## src/rtl/dac_spi_tx.sv

```systemverilog
// dac_spi_tx: serialises each accepted 8-bit sample into a 16-bit SPI mode-0
// frame {CMD, sample, 4'b0000} for an external serial DAC, MSB first.
// Provides busy/done status and a sticky overrun flag for dropped samples.
module dac_spi_tx #(
    parameter int         CLK_DIV = 4,
    parameter logic [3:0] CMD     = 4'h0
) (
    input  logic       clk,
    input  logic       rst,
    input  logic [7:0] sample_in,
    input  logic       sample_valid,
    input  logic       ovr_clr,
    output logic       dac_cs_n,
    output logic       dac_sclk,
    output logic       dac_mosi,
    output logic       busy,
    output logic       done,
    output logic       overrun
);

    typedef enum logic [1:0] {IDLE, SHIFT, HOLD, GAP} state_t;

    localparam logic [7:0] DIV_LAST = 8'(CLK_DIV - 1);

    state_t      state, state_nxt;
    logic [7:0]  div_cnt, div_nxt;
    logic [3:0]  bit_cnt, bit_nxt;
    logic [15:0] shreg, shreg_nxt;
    logic        cs_n_nxt, sclk_nxt, mosi_nxt, busy_nxt, done_nxt, overrun_nxt;
    logic        div_term;

    assign div_term = (div_cnt == DIV_LAST);

    // State, counters and all outputs are registered here
    always_ff @(posedge clk or posedge rst) begin
        if (rst) begin
            state    <= IDLE;
            div_cnt  <= '0;
            bit_cnt  <= '0;
            shreg    <= '0;
            dac_cs_n <= 1'b1;
            dac_sclk <= 1'b0;
            dac_mosi <= 1'b0;
            busy     <= 1'b0;
            done     <= 1'b0;
            overrun  <= 1'b0;
        end else begin
            state    <= state_nxt;
            div_cnt  <= div_nxt;
            bit_cnt  <= bit_nxt;
            shreg    <= shreg_nxt;
            dac_cs_n <= cs_n_nxt;
            dac_sclk <= sclk_nxt;
            dac_mosi <= mosi_nxt;
            busy     <= busy_nxt;
            done     <= done_nxt;
            overrun  <= overrun_nxt;
        end
    end

    // Next-state: each phase ends on the half-period counter terminal value
    always_comb begin
        state_nxt = state;
        case (state)
            IDLE:  if (sample_valid) state_nxt = SHIFT;
            SHIFT: if (div_term && dac_sclk && (bit_cnt == 4'd0)) state_nxt = HOLD;
            HOLD:  if (div_term) state_nxt = GAP;
            GAP:   if (div_term) state_nxt = IDLE;
            default: state_nxt = IDLE;
        endcase
    end

    // Next values of the registered outputs and datapath
    always_comb begin
        div_nxt   = div_cnt;
        bit_nxt   = bit_cnt;
        shreg_nxt = shreg;
        cs_n_nxt  = dac_cs_n;
        sclk_nxt  = dac_sclk;
        mosi_nxt  = dac_mosi;
        busy_nxt  = busy;
        done_nxt  = 1'b0;

        // A strobe outside IDLE is dropped; setting beats a same-cycle clear
        overrun_nxt = overrun;
        if (ovr_clr) overrun_nxt = 1'b0;
        if (sample_valid && (state != IDLE)) overrun_nxt = 1'b1;

        if (state != IDLE) div_nxt = div_term ? 8'd0 : div_cnt + 8'd1;

        case (state)
            IDLE: begin
                div_nxt = '0;
                if (sample_valid) begin
                    shreg_nxt = {CMD, sample_in, 4'b0000};
                    mosi_nxt  = CMD[3];
                    cs_n_nxt  = 1'b0;
                    sclk_nxt  = 1'b0;
                    busy_nxt  = 1'b1;
                    bit_nxt   = 4'd15;
                end
            end
            SHIFT: begin
                if (div_term) begin
                    if (!dac_sclk) begin
                        sclk_nxt = 1'b1;
                    end else begin
                        // Falling edge: advance MOSI unless the last bit just finished
                        sclk_nxt = 1'b0;
                        if (bit_cnt != 4'd0) begin
                            bit_nxt   = bit_cnt - 4'd1;
                            shreg_nxt = {shreg[14:0], 1'b0};
                            mosi_nxt  = shreg[14];
                        end
                    end
                end
            end
            HOLD: begin
                if (div_term) begin
                    cs_n_nxt = 1'b1;
                    done_nxt = 1'b1;
                    mosi_nxt = 1'b0;
                end
            end
            GAP: begin
                if (div_term) busy_nxt = 1'b0;
            end
            default: ;
        endcase
    end

endmodule

```

## config.mk

```make
export PLATFORM = asap7
export DESIGN_NAME = dac_spi_tx
export DESIGN_NICKNAME = d
export VERILOG_FILES = /design/src/rtl/dac_spi_tx.sv
export SDC_FILE = /design/constraint.sdc
export NUM_CORES = 1
export LEC_CHECK = 0
export ABC_AREA = 0
export BUFFER_PORTS_ARGS = -buffer_cell BUFx4_ASAP7_75t_R
export CORE_MARGIN = 1
export CORE_UTILIZATION = 55
export CORNER = TC
export CTS_CLUSTER_SIZE = 10
export DETAILED_ROUTE_END_ITERATION = 8
export GPL_TIMING_DRIVEN = 0
export PLACE_DENSITY = 0.73
export SLEW_MARGIN = 10
export SYNTH_ARGS = -nofsm -noshare
export SYNTH_HDL_FRONTEND = slang
export SYNTH_SLANG_ARGS = --single-unit
```

## constraint.sdc

```tcl
# times in ps, capacitances in fF
create_clock -name clk -period 520 [get_ports clk]
set_clock_uncertainty 5 [all_clocks]
set_input_delay 104 -clock clk [delete_from_list [all_inputs] [get_ports clk]]
set_output_delay 104 -clock clk [all_outputs]
set_load 2 [all_outputs]
```

Word level (Yosys, flattened, before mapping)
Cells that the tools add are included.
Storage, ports and cells
  register bits after elaboration: 35
Operators by class
  $add $sub $neg: 2
  equal/unequal tests: 11
  multiplexer cells: 35
  reduce and logical (&&, ||, !) cells: 19
Operator list (count)
  $mux 15: 4
  $pmux 15 s2: 1
  $mux 8: 3
  $mux 4: 4
  $ne 2x2->1 const B: 7
  $mux 1: 13
  $reduce_bool 2->1: 6
  $reduce_and 3->1: 3
  $add 8x1->8 const B: 1
  $eq 8x2->1 const B: 1
  $mux 2: 4
  $pmux 2 s4: 1
  $pmux 4 s2: 1
  $pmux 1 s2: 3
  $reduce_and 6->1: 1
  $reduce_and 5->1: 1
  $eq 2x2->1 const B: 2
  $logic_not 4->1: 1
  $reduce_and 4->1: 1
  $reduce_bool 4->1: 1
  $sub 4x1->4 const B: 1
  $logic_and 1x1->1: 3
  $pmux 1 s3: 1
  $reduce_bool 3->1: 1
  2 further kinds: 2

Longest topological paths before layout
Gate-level depths: netlist of the first run.
  depth after elaboration: 5
  depth in mapped cells: 6
  gate-level depth less buffers: 4

Worst setup path before layout of the first run
No wires, ideal clock.
  path kind: register to register
  start: reg bit_cnt[0]
  end: reg shreg[14]
  library setup time: 26.9 ps
  data arrival time: 240.5 ps
  slack: 247.5 ps
  cell stages (with the launch flop): 6
  path buffers: 1
  path through: DFFASRHQNx1 AND4x1 OR4x2 BUFx6f OR5x1 OAI21x1
On the way
  cells in the longest elaborated chain, start to end: 3
RTL lines
  from (decl): RTL line 27  | logic [3:0] bit_cnt, bit_nxt;
  from (signal assigned): RTL line 50  | bit_cnt <= bit_nxt;
  $reduce_bool 4->1: RTL line 110  | if (bit_cnt != 4'd0) begin
  $ne 2x2->1 (no line)
  $reduce_and 5->1 (no line)
  to (signal assigned): RTL line 51  | shreg <= shreg_nxt;
  to (decl): RTL line 28  | logic [15:0] shreg, shreg_nxt;
Every way passes these cells.
A chain may end at the register's enable or synchronous reset.

Worst setup path after layout of the first run
  start: reg dac_sclk
  end: out dac_sclk
RTL lines
  from (decl): RTL line 14  | output logic dac_sclk,
  from (signal assigned): RTL line 53  | dac_sclk <= sclk_nxt;
No word-level cell between the ends.

==> results of run 1 <==
## stage by stage
stage	std cells	area (sq um)	util
global placement	260	28.4	0.670
floorplan	195	25.2	-
detailed placement	260	28.4	0.670
finish	268	29.1	0.687
CTS	266	28.8	0.680
global route	268	29.1	0.687
## registers in the layout (all words and copies together) (netlist names), 2 cells and up
register	count
state	2
shreg	11
bit_cnt	4
div_cnt	8
## cells in the mapped netlist
cell type	n	area, sq um
INVx1	23	1.01
BUFx2	5	0.365
OR4x2	1	0.117
AND4x1	4	0.408
XOR2x2	3	0.481
AND5x1	1	0.117
INVx5	1	0.102
BUFx6f	2	0.292
DFFASRHQNx1	31	11.8
OAI21x1	6	0.700
NAND2x1	10	0.875
AO32x1	1	0.117
NOR2x1	2	0.175
OR2x2	1	0.0875
NAND3x1	1	0.160
AO22x1	1	0.131
OR4x1	6	0.612
OR5x1	3	0.350
AO21x1	17	1.49
AND2x2	6	0.525
OAI22x1	1	0.146
NOR3x1	1	0.160
AND3x1	13	1.14
OA21x2	2	0.204
OA211x2	11	1.28
AOI21x1	2	0.233
BUFx3	2	0.175
OR3x1	6	0.525
XNOR2x2	1	0.160
TIEHIx1	1	0.0437
## power breakdown
part | total (mW) | switching, mW | leakage [nW] | internal [mW]
clock | 0.0331 | 0.0213 | 0.409 | 0.0117
sequential | 0.122 | 0.0229 | 5.21 | 0.0996
combinational | 0.132 | 0.0582 | 14.8 | 0.0734
## critical path, cell delays in order, from the launching register on
cell and delay, ps:
DFFASRHQNx1 74, INVx1 26, BUFx4 32
## area by class of cell
cell class                 count  area [sq um]
clock buffer                   6         0.437
buffer                         9         0.831
sequential                    31          11.8
timing repair buffer          19          2.03
tie                           31          1.36
inverter                      24          1.11
tap                           48          1.40
fill                         244          13.2
multi-input combinational    100          10.2
## cells by family (layout without fill, tap and decap cells)
group / after synthesis / in the layout / synth area share
other: 1 / 31 / 0.00183
AOI/OAI and AO/OA: 41 / 41 / 0.180
and+or+nand+nor: 55 / 55 / 0.219
buffers and inverters: 33 / 58 / 0.0810
DFF: 31 / 31 / 0.491
xor gates and xnor gates: 4 / 4 / 0.0268
## metal layers
| layer | up-vias | wire (microns) | global-route usage |
|---|---|---|---|
| M1 | 650 | - | - |
| M2 | 946 | 150 | 0.158 |
| M3 | 110 | 228 | 0.155 |
| M4 | 23 | 40 | 0.0263 |
| M5 | 0 | 16 | 0.0299 |
| M6 | 0 | 0 | 0 |
| M7 | - | 0 | 0 |
## final timing paths
kind	start	end	slack, ps	cells past startpoint
min	shreg[12]	shreg[12]	51	1
min in group asynchronous	rst	bit_cnt[1]	63	2
min reg2reg	shreg[12]	shreg[12]	51	1
max	dac_sclk	dac_sclk	230	2
max reg2reg	bit_cnt[0]	shreg[12]	237	5
max in group asynchronous	rst	shreg[10]	364	4
==> results.txt, run 1 <==
commonest cells after routing, fill and taps aside = DFFASRHQNx1, TIEHIx1, INVx1, AO21x1, BUFx4
#FFs+latches synth = 31
# setup viols final = 0
total wire length = 434 microns
Worst Setup Start Kind = flop
Sink Count = 31
peak supply drop = 1.84 mV
Routed Antenna Nets = 0
Die H = 8.60 microns
vias in the first global route = 1615
Hold Violations, Final = 0
Least-Margin Pin Slew = 82.0 ps
Mapped Area = 23.9 sq um
Crit Path Max Fanout = 4
htree depth = 2
DRC = 0
CP arrival = 181 ps
Final Slew Violations = 0
Area Overhead vs Synth = 21.6%
max-cap violation count = 0
Crit Path Class = flop to output port
vias after detailed routing = 1729
Die X = 8.60 microns
CTS buffer count = 5
Clock transition at path regs = 27 ps
pre-CTS worst setup slack = 235 ps
RSZ-0062 raised after global routing = false
GRT Total Usage = 0.0760
Req. time, crit path = 411 ps
final worst slack = 230 ps
Mean Syn Cell Area = 0.145 sq um
final critical-path required period = 290 ps
CTS Hold Bufs = 0
Buffers on Ports = 17
FP Rows = 24
setup repair bufs after CTS = 0
Worst-Skew Late Latency = 50 ps
Core Area = 42.3 sq um
Die Area = 73.9 sq um
root buf cell = BUFx2
average vias per placed instance = 6.45
total power per unit cell area = 9870 nW/um^2
worst hold slack = 50.6 ps
first-pass GRT wire length = 719 microns
Antenna diodes = 0
setup TNS = 0 ps
drt initial violations = 40
DRT Pass-1 Iters = 4
HP Class = flop to flop
crit path capture type = output port
Post-Synthesis Cells = 165
Slew HR = 0.744
Detail Placement HPWL = 304 microns
crit share post-route = 0.558
Pwr Total = 0.287 mW
post-cts resize count = 0
Distinct cells, synth = 30
share of cells above drive strength 1 = 0.273
status = complete, no violations
GP Congestion = 0.496
num ports = 18
CTS tree = built
Seq/Total Area, Yosys = 0.491
Yosys Warn Count = 1
wire per inst = 1.62 microns
FMAX = 3450 MHz
largest net degree at the start of global routing = 32
Starting Density = 0.565
Overflow after GRT = 0
CTS max path bufs = 2
Layout Nets = 233
leak pwr = 20.4 nW
Note: power is estimated with default switching activity, not from simulation.
==> inputs of run 2 (changes only) <==
ABC_AREA = 1   (was 0)
PLACE_DENSITY = 0.72   (was 0.73)
clock period = 292 ps   (was 520 ps; I/O delays follow)
==> run 2 against run 1 <==
  * Non-clock buffer count increased by 3
  * First-iteration DRC count down 50%
  * Largest cell class is now multi-input gates
  * Area after synthesis increased by 31%
  * Global-route usage down 0.50 points
  * Flip-flop and latch count unchanged
  * Hold slack got worse by 36 ps
  * Via count is 11% higher
  * Cell count grew 24%
  * Die area increased by 24%
  * Power increased to 2.8 times the previous value
==> results.txt, run 2 <==
peak supply drop = 5.61 mV (+200%)
Overflow after GRT = 0 (unchanged)
final critical-path required period = 281 ps
path depth of the worst reg2reg path = 6 (+1)
asr flop ratio synth = 1.00 (unchanged)
Detail Placement HPWL = 342 microns (+12%)
vias in the first global route = 1838 (+14%)
reg2reg start = state[0]
Gate power share = 0.610 (+0.152)
Cells after DPL = 317 (+22%)
total wire length = 472 microns (+8.8%)
HP Class = input port to flop
Area Overhead vs Synth = 19.6%
ys flop type = DFFASRHQNx1
crit share post-route = 0.962
leak pwr = 26.1 nW (+28%)
M4 track utilization from global routing = 0.0253 (-0.00107)
Sink Count = 31 (unchanged)
# fillers = 304 (+25%)
share of cells above drive strength 1 = 0.287 (+0.0140)
Worst Setup Start Kind = flop
vias after detailed routing = 1925 (+11%)
# setup viols final = 0 (unchanged)
CTS Hold Bufs = 0 (unchanged)
Post-Synthesis Cells = 216 (+31%)
Worst-Skew Late Latency = 51 ps (about the same)
most common cell after layout, fill and taps aside = INVx1
crit-path max cell delay = 86 ps (+12 ps)
CTS max path bufs = 2 (unchanged)
Largest Register = shreg
max-cap violation count = 0 (unchanged)
Area after DPL = 36.1 sq um (+27%)
Slew HR = 0.693 (-0.0503)
Clock transition at path regs = 27 ps (about the same)
GP Congestion = 0.539 (+8.8%)
Largest register FFs = 11 (unchanged)
top cells by area, synth = DFFASRHQNx1, NAND3x2, OAI21x1
Buffers on Ports = 17 (unchanged)
largest net degree at the start of global routing = 32 (unchanged)
num ports = 18 (unchanged)
Mapped Area = 31.4 sq um (+31%)
dominant cell by count in the synthesized netlist = INVx1
total power per unit cell area = 21000 nW/um^2 (+110%)
Antenna diodes = 0 (unchanged)
Crit Path Max Fanout = 10 (+6)
Clk pwr share = 0.101 (-0.014)
htree depth = 2 (unchanged)
Routed Antenna Nets = 0 (unchanged)
Layout Nets = 290 (+24%)
switching power = 0.398 mW (+290%)
Starting Density = 0.574 (+0.00937)
Synth top area share = 0.374 (-0.117)
Die Area = 91.4 sq um (+24%)
DRC = 0 (unchanged)
Yosys Warn Count = 1 (unchanged)
CP arrival = 310 ps (+128 ps)
Sequential Power Share = 0.289 (-0.138)
R2R Path End = shreg[11]
FP Rows = 27 (+13%)
slowest cell on the critical path = DFFASRHQNx1
#FFs+latches synth = 31 (unchanged)
sw frac = 0.503 (+0.146)
drt initial violations = 20 (-50%)
Final Non-Filler Cells = 333 (+24%)
wire per inst = 1.42 microns (-12%)
commonest cells after routing, fill and taps aside = INVx1, DFFASRHQNx1, TIEHIx1, OAI21x1, NAND2x1
first-pass GRT wire length = 813 microns (+13%)
top post-synthesis cells by count = INVx1, DFFASRHQNx1, OAI21x1, NAND2x1, NOR2x1
GRT Total Usage = 0.0711 (-0.00496)
Least-Margin Pin Slew = 98.1 ps (+16.1 ps)
Die X = 9.56 microns (+11%)
RSZ-0062 raised after global routing = false
Mean Syn Cell Area = 0.146 sq um (+0.36%)
hold path depth = 2 (+1)
post-cts resize count = 0 (unchanged)
M2 Resource Use GR = 0.152 (-0.00644)
Hold Violations, Final = 0 (unchanged)
Reg2Reg Setup Slack = 11 ps (-226 ps)
Worst Hold End = overrun
Crit Path Class = flop to flop
Distinct cells, synth = 26 (-13%)
FMAX = 3560 MHz
Final Cell Area = 37.6 sq um (+29%)
CTS tree = built
status = complete, no violations
GRT M3 Usage = 0.147 (-0.00821)
Core Area = 54.7 sq um (+29%)
Req. time, crit path = 321 ps (-90 ps)
root buf cell = BUFx2
Seq/Total Area, Yosys = 0.374 (-0.117)
average vias per placed instance = 5.78 (-10%)
post-synth top area cell = DFFASRHQNx1
top flop regs = shreg (11), div_cnt (8), bit_cnt (4)
DRT Pass-1 Iters = 2 (-2)
crit path capture type = flop
CTS buffer count = 5 (unchanged)
P_int = 0.393 mW (+110%)
Cell Chain, Critical Path = AND3x1, INVx2, OAI21x1, BUFx12f, NAND3x2, NAND2x2
Final Slew Violations = 0 (unchanged)
Die H = 9.56 microns (+11%)
Worst Hold Launch = ovr_clr
GRT Max-Usage Layer = M2
run 2: area by class of cell:
type	count	area, sq um	area share
multi-input cells	138	16.9	0.450
flip-flops and latches	31	11.8	0.313
repair buffers	25	2.55	0.0679
inverters	40	1.88	0.0500
well taps	54	1.57	0.0419
tie cells	31	1.36	0.0361
plain buffers	6	0.860	0.0229
clock buffers	8	0.714	0.0190
run 2: logic make-up after synthesis:
kind of cell,share of synthesized area
buffers and inverters,0.0872
AND/OR/NAND/NOR,0.371
other,0.00139
AO/OA/AOI/OAI,0.167
flip-flops,0.374
run 2: power groups by stage:
stage | clock [mW] | sequential, mW | combinational, mW
after floorplan | 0 | 0.227 | 0.420
after global placement | 0 | 0.232 | 0.466
after detailed placement | 0 | 0.232 | 0.467
after CTS | 0.0815 | 0.229 | 0.477
after global routing | 0.0847 | 0.232 | 0.505
final | 0.0802 | 0.229 | 0.482
run 2: what timing repair did:
item,4_1_cts,5_1_grt
setup buffers,3,3
pin swaps,1,1
setup endpoints to repair,11,11
run 2: per-stage QoR:
step                hold slack (ps)  worst slack (ps)  utilization  total power, mW  TNS (ps)
finish                         14.7              11.1        0.687            0.791         0
floorplan                      49.1              19.3            -            0.646         0
CTS                            13.6              1.50        0.677            0.787         0
global route                   11.6              3.52        0.687            0.822         0
detailed placement             52.3             -3.63        0.659            0.700     -15.8
global placement               52.0             -4.44        0.659            0.698     -28.2
run 2: worst max-delay path by stage:
stage                     from         end  slack [ps]
floorplan           div_cnt[6]    shreg[4]          19
global route          state[0]  bit_cnt[3]           4
global placement      state[1]  bit_cnt[0]          -4
detailed placement    state[1]  bit_cnt[0]          -4
CTS                 div_cnt[0]   shreg[11]           1
finish                state[0]   shreg[11]          11
run 2: per-layer routing:
metal	wire (microns)	up-vias
M7	0	-
M6	0	0
M5	15	0
M4	31	15
M3	243	76
M2	181	1069
M1	-	765
run 2: critical path, delay by kind of cell, from the launching register on:
family,cells,cell delay (ps)
AND/OR/NAND/NOR,3,81
AO/OA/AOI/OAI,1,24
buffers and inverters,2,61
flip-flops,1,86
==> inputs of run 3 (changes only) <==
MAX_ROUTING_LAYER = M5   (was unset)
RECOVER_POWER = 25   (was unset)
==> run 3 against run 2 <==
  * Hold slack better by 0.55 ps
  * Final area decreased by 0.19%
  * Register-to-register slack about the same
  * Highest routed layer unchanged
  * Setup slack worse by 0.62 ps
  * Critical path type unchanged
  * Via count shrank 0.68%
==> results.txt, run 3 (synthesis gave the netlist of run 2 again) <==
Buffers on Ports = 17 (unchanged)
Worst Setup Start Kind = flop
crit path capture type = flop
Detail Placement HPWL = 342 microns (unchanged)
switching power = 0.399 mW (+0.12%)
Gate power share = 0.610 (about the same)
Die H = 9.56 microns (unchanged)
max-cap violation count = 0 (unchanged)
Cell Chain, Critical Path = AND3x1, INVx2, OAI21x1, BUFx12f, NAND3x2, NAND2x2
crit share post-route = 0.964 (+0.00211)
Pwr Total = 0.791 mW (about the same)
GRT Max-Usage Layer = M2
drt initial violations = 13 (-35%)
final worst slack = 10.4 ps (-0.616 ps)
CTS tree = built
RSZ-0062 raised after global routing = false
Routed Antenna Nets = 0 (unchanged)
M2 Resource Use GR = 0.156 (+0.00379)
FP Rows = 27 (unchanged)
largest net degree at the start of global routing = 32 (unchanged)
slowest cell on the critical path = DFFASRHQNx1
Sink Count = 31 (unchanged)
pre-CTS worst setup slack = -3.74 ps (-0.107 ps)
Largest register FFs = 11 (unchanged)
Least-Margin Pin Slew = 91.5 ps (-6.61 ps)
Crit Path Class = flop to flop
peak supply drop = 5.61 mV (about the same)
vias after detailed routing = 1912 (-0.68%)
Worst-Skew Late Latency = 51 ps (about the same)
Crit Path Max Fanout = 10 (unchanged)
# setup viols final = 0 (unchanged)
Slew HR = 0.714 (+0.0207)
M4 track utilization from global routing = 0.0170 (-0.00827)
status = complete, no violations
num ports = 18 (unchanged)
P_int = 0.393 mW (about the same)
share of cells above drive strength 1 = 0.287 (unchanged)
Die X = 9.56 microns (unchanged)
Largest Register = shreg
vias in the first global route = 1839 (+0.054%)
setup TNS = 0 ps (unchanged)
most common cell after layout, fill and taps aside = INVx1
Req. time, crit path = 321 ps (about the same)
total power per unit cell area = 21100 nW/um^2 (+0.22%)
leak pwr = 25.9 nW (-0.52%)
average vias per placed instance = 5.74 (-0.68%)
Final Slew Violations = 0 (unchanged)
total wire length = 473 microns (+0.21%)
Overflow after GRT = 0 (unchanged)
Die Area = 91.4 sq um (unchanged)
Reg2Reg Setup Slack = 10 ps (about the same)
crit-path max cell delay = 87 ps (about the same)
Clock transition at path regs = 26 ps (about the same)
CTS Hold Bufs = 0 (unchanged)
Core Area = 54.7 sq um (unchanged)
GRT Total Usage = 0.0927 (+0.0216)
first-pass GRT wire length = 815 microns (+0.25%)
top flop regs = shreg (11), div_cnt (8), bit_cnt (4)
Layout Nets = 290 (unchanged)
DRC = 0 (unchanged)
htree depth = 2 (unchanged)
FMAX = 3550 MHz (-0.22%)
root buf cell = BUFx2
Starting Density = 0.574 (unchanged)
HP Class = input port to flop
GP Congestion = 0.565 (+4.7%)
GRT M3 Usage = 0.147 (unchanged)
Hold Violations, Final = 0 (unchanged)
Area Overhead vs Synth = 19.3%
Sequential Power Share = 0.289 (about the same)
Clk pwr share = 0.101 (about the same)
DRT Pass-1 Iters = 2 (unchanged)
Antenna diodes = 0 (unchanged)
CTS buffer count = 5 (unchanged)
commonest cells after routing, fill and taps aside = INVx1, DFFASRHQNx1, TIEHIx1, OAI21x1, NAND2x1
CTS max path bufs = 2 (unchanged)
sw frac = 0.504 (about the same)
CP arrival = 310 ps (about the same)
final critical-path required period = 282 ps (+0.616 ps)
wire per inst = 1.42 microns (+0.21%)
[run 3: path summary, 6_finish.rpt]
check                       endpoint      from  cells after the start
setup reg to reg           shreg[11]  state[0]                      6
hold reg to reg                 busy      busy                      1
min in group asynchronous  shreg[10]       rst                      2
setup / recovery           shreg[11]  state[0]                      6
max in group asynchronous   dac_cs_n       rst                      4
hold / removal               overrun   ovr_clr                      2
[run 3: critical path: cells and delay by family (launching register included)]
family	cells	cell delay, ps
buf+inv	2	61
compound gates	1	24
flops	1	87
simple gates	3	81
[run 3: metrics by stage]
step | hold slack (ps) | utilization | cells | instance area (sq um)
6_report | 15.2 | 0.686 | 333 | 37.5
5_1_grt | 11.8 | 0.686 | 333 | 37.5
2_1_floorplan | 49.1 | - | 246 | 32.7
3_3_place_gp | 52.0 | 0.659 | 317 | 36.1
4_1_cts | 13.6 | 0.677 | 328 | 37.0
3_5_place_dp | 52.3 | 0.659 | 317 | 36.1
[run 3: timing repair]
item	in CTS	in global routing
resized for setup	0	0
pin swaps	1	1
setup buffers	3	3
setup endpoints to repair	11	11
[run 3: metal layers]
layer  wire, microns  up-vias
M6                 0        0
M1                 -      765
M2               185     1059
M5                13        0
M4                27       15
M7                 0        -
M3               246       73
[run 3: final cells by class]
cell class / count / area (sq um)
Clock buffer: 8 / 0.714
Buffer: 6 / 0.860
Inverter: 40 / 1.88
Multi-Input combinational cell: 138 / 16.9
Sequential cell: 31 / 11.8
Tie cell: 31 / 1.36
Fill cell: 306 / 17.2
Tap cell: 54 / 1.57
Timing Repair Buffer: 25 / 2.48
[run 3: power groups by stage]
stage,Clock [mW],Sequential [mW],Combinational (mW)
detailed placement,0,0.232,0.467
CTS,0.0815,0.229,0.477
floorplan,0,0.227,0.420
finish,0.0801,0.229,0.482
global route,0.0846,0.232,0.505
global placement,0,0.232,0.466
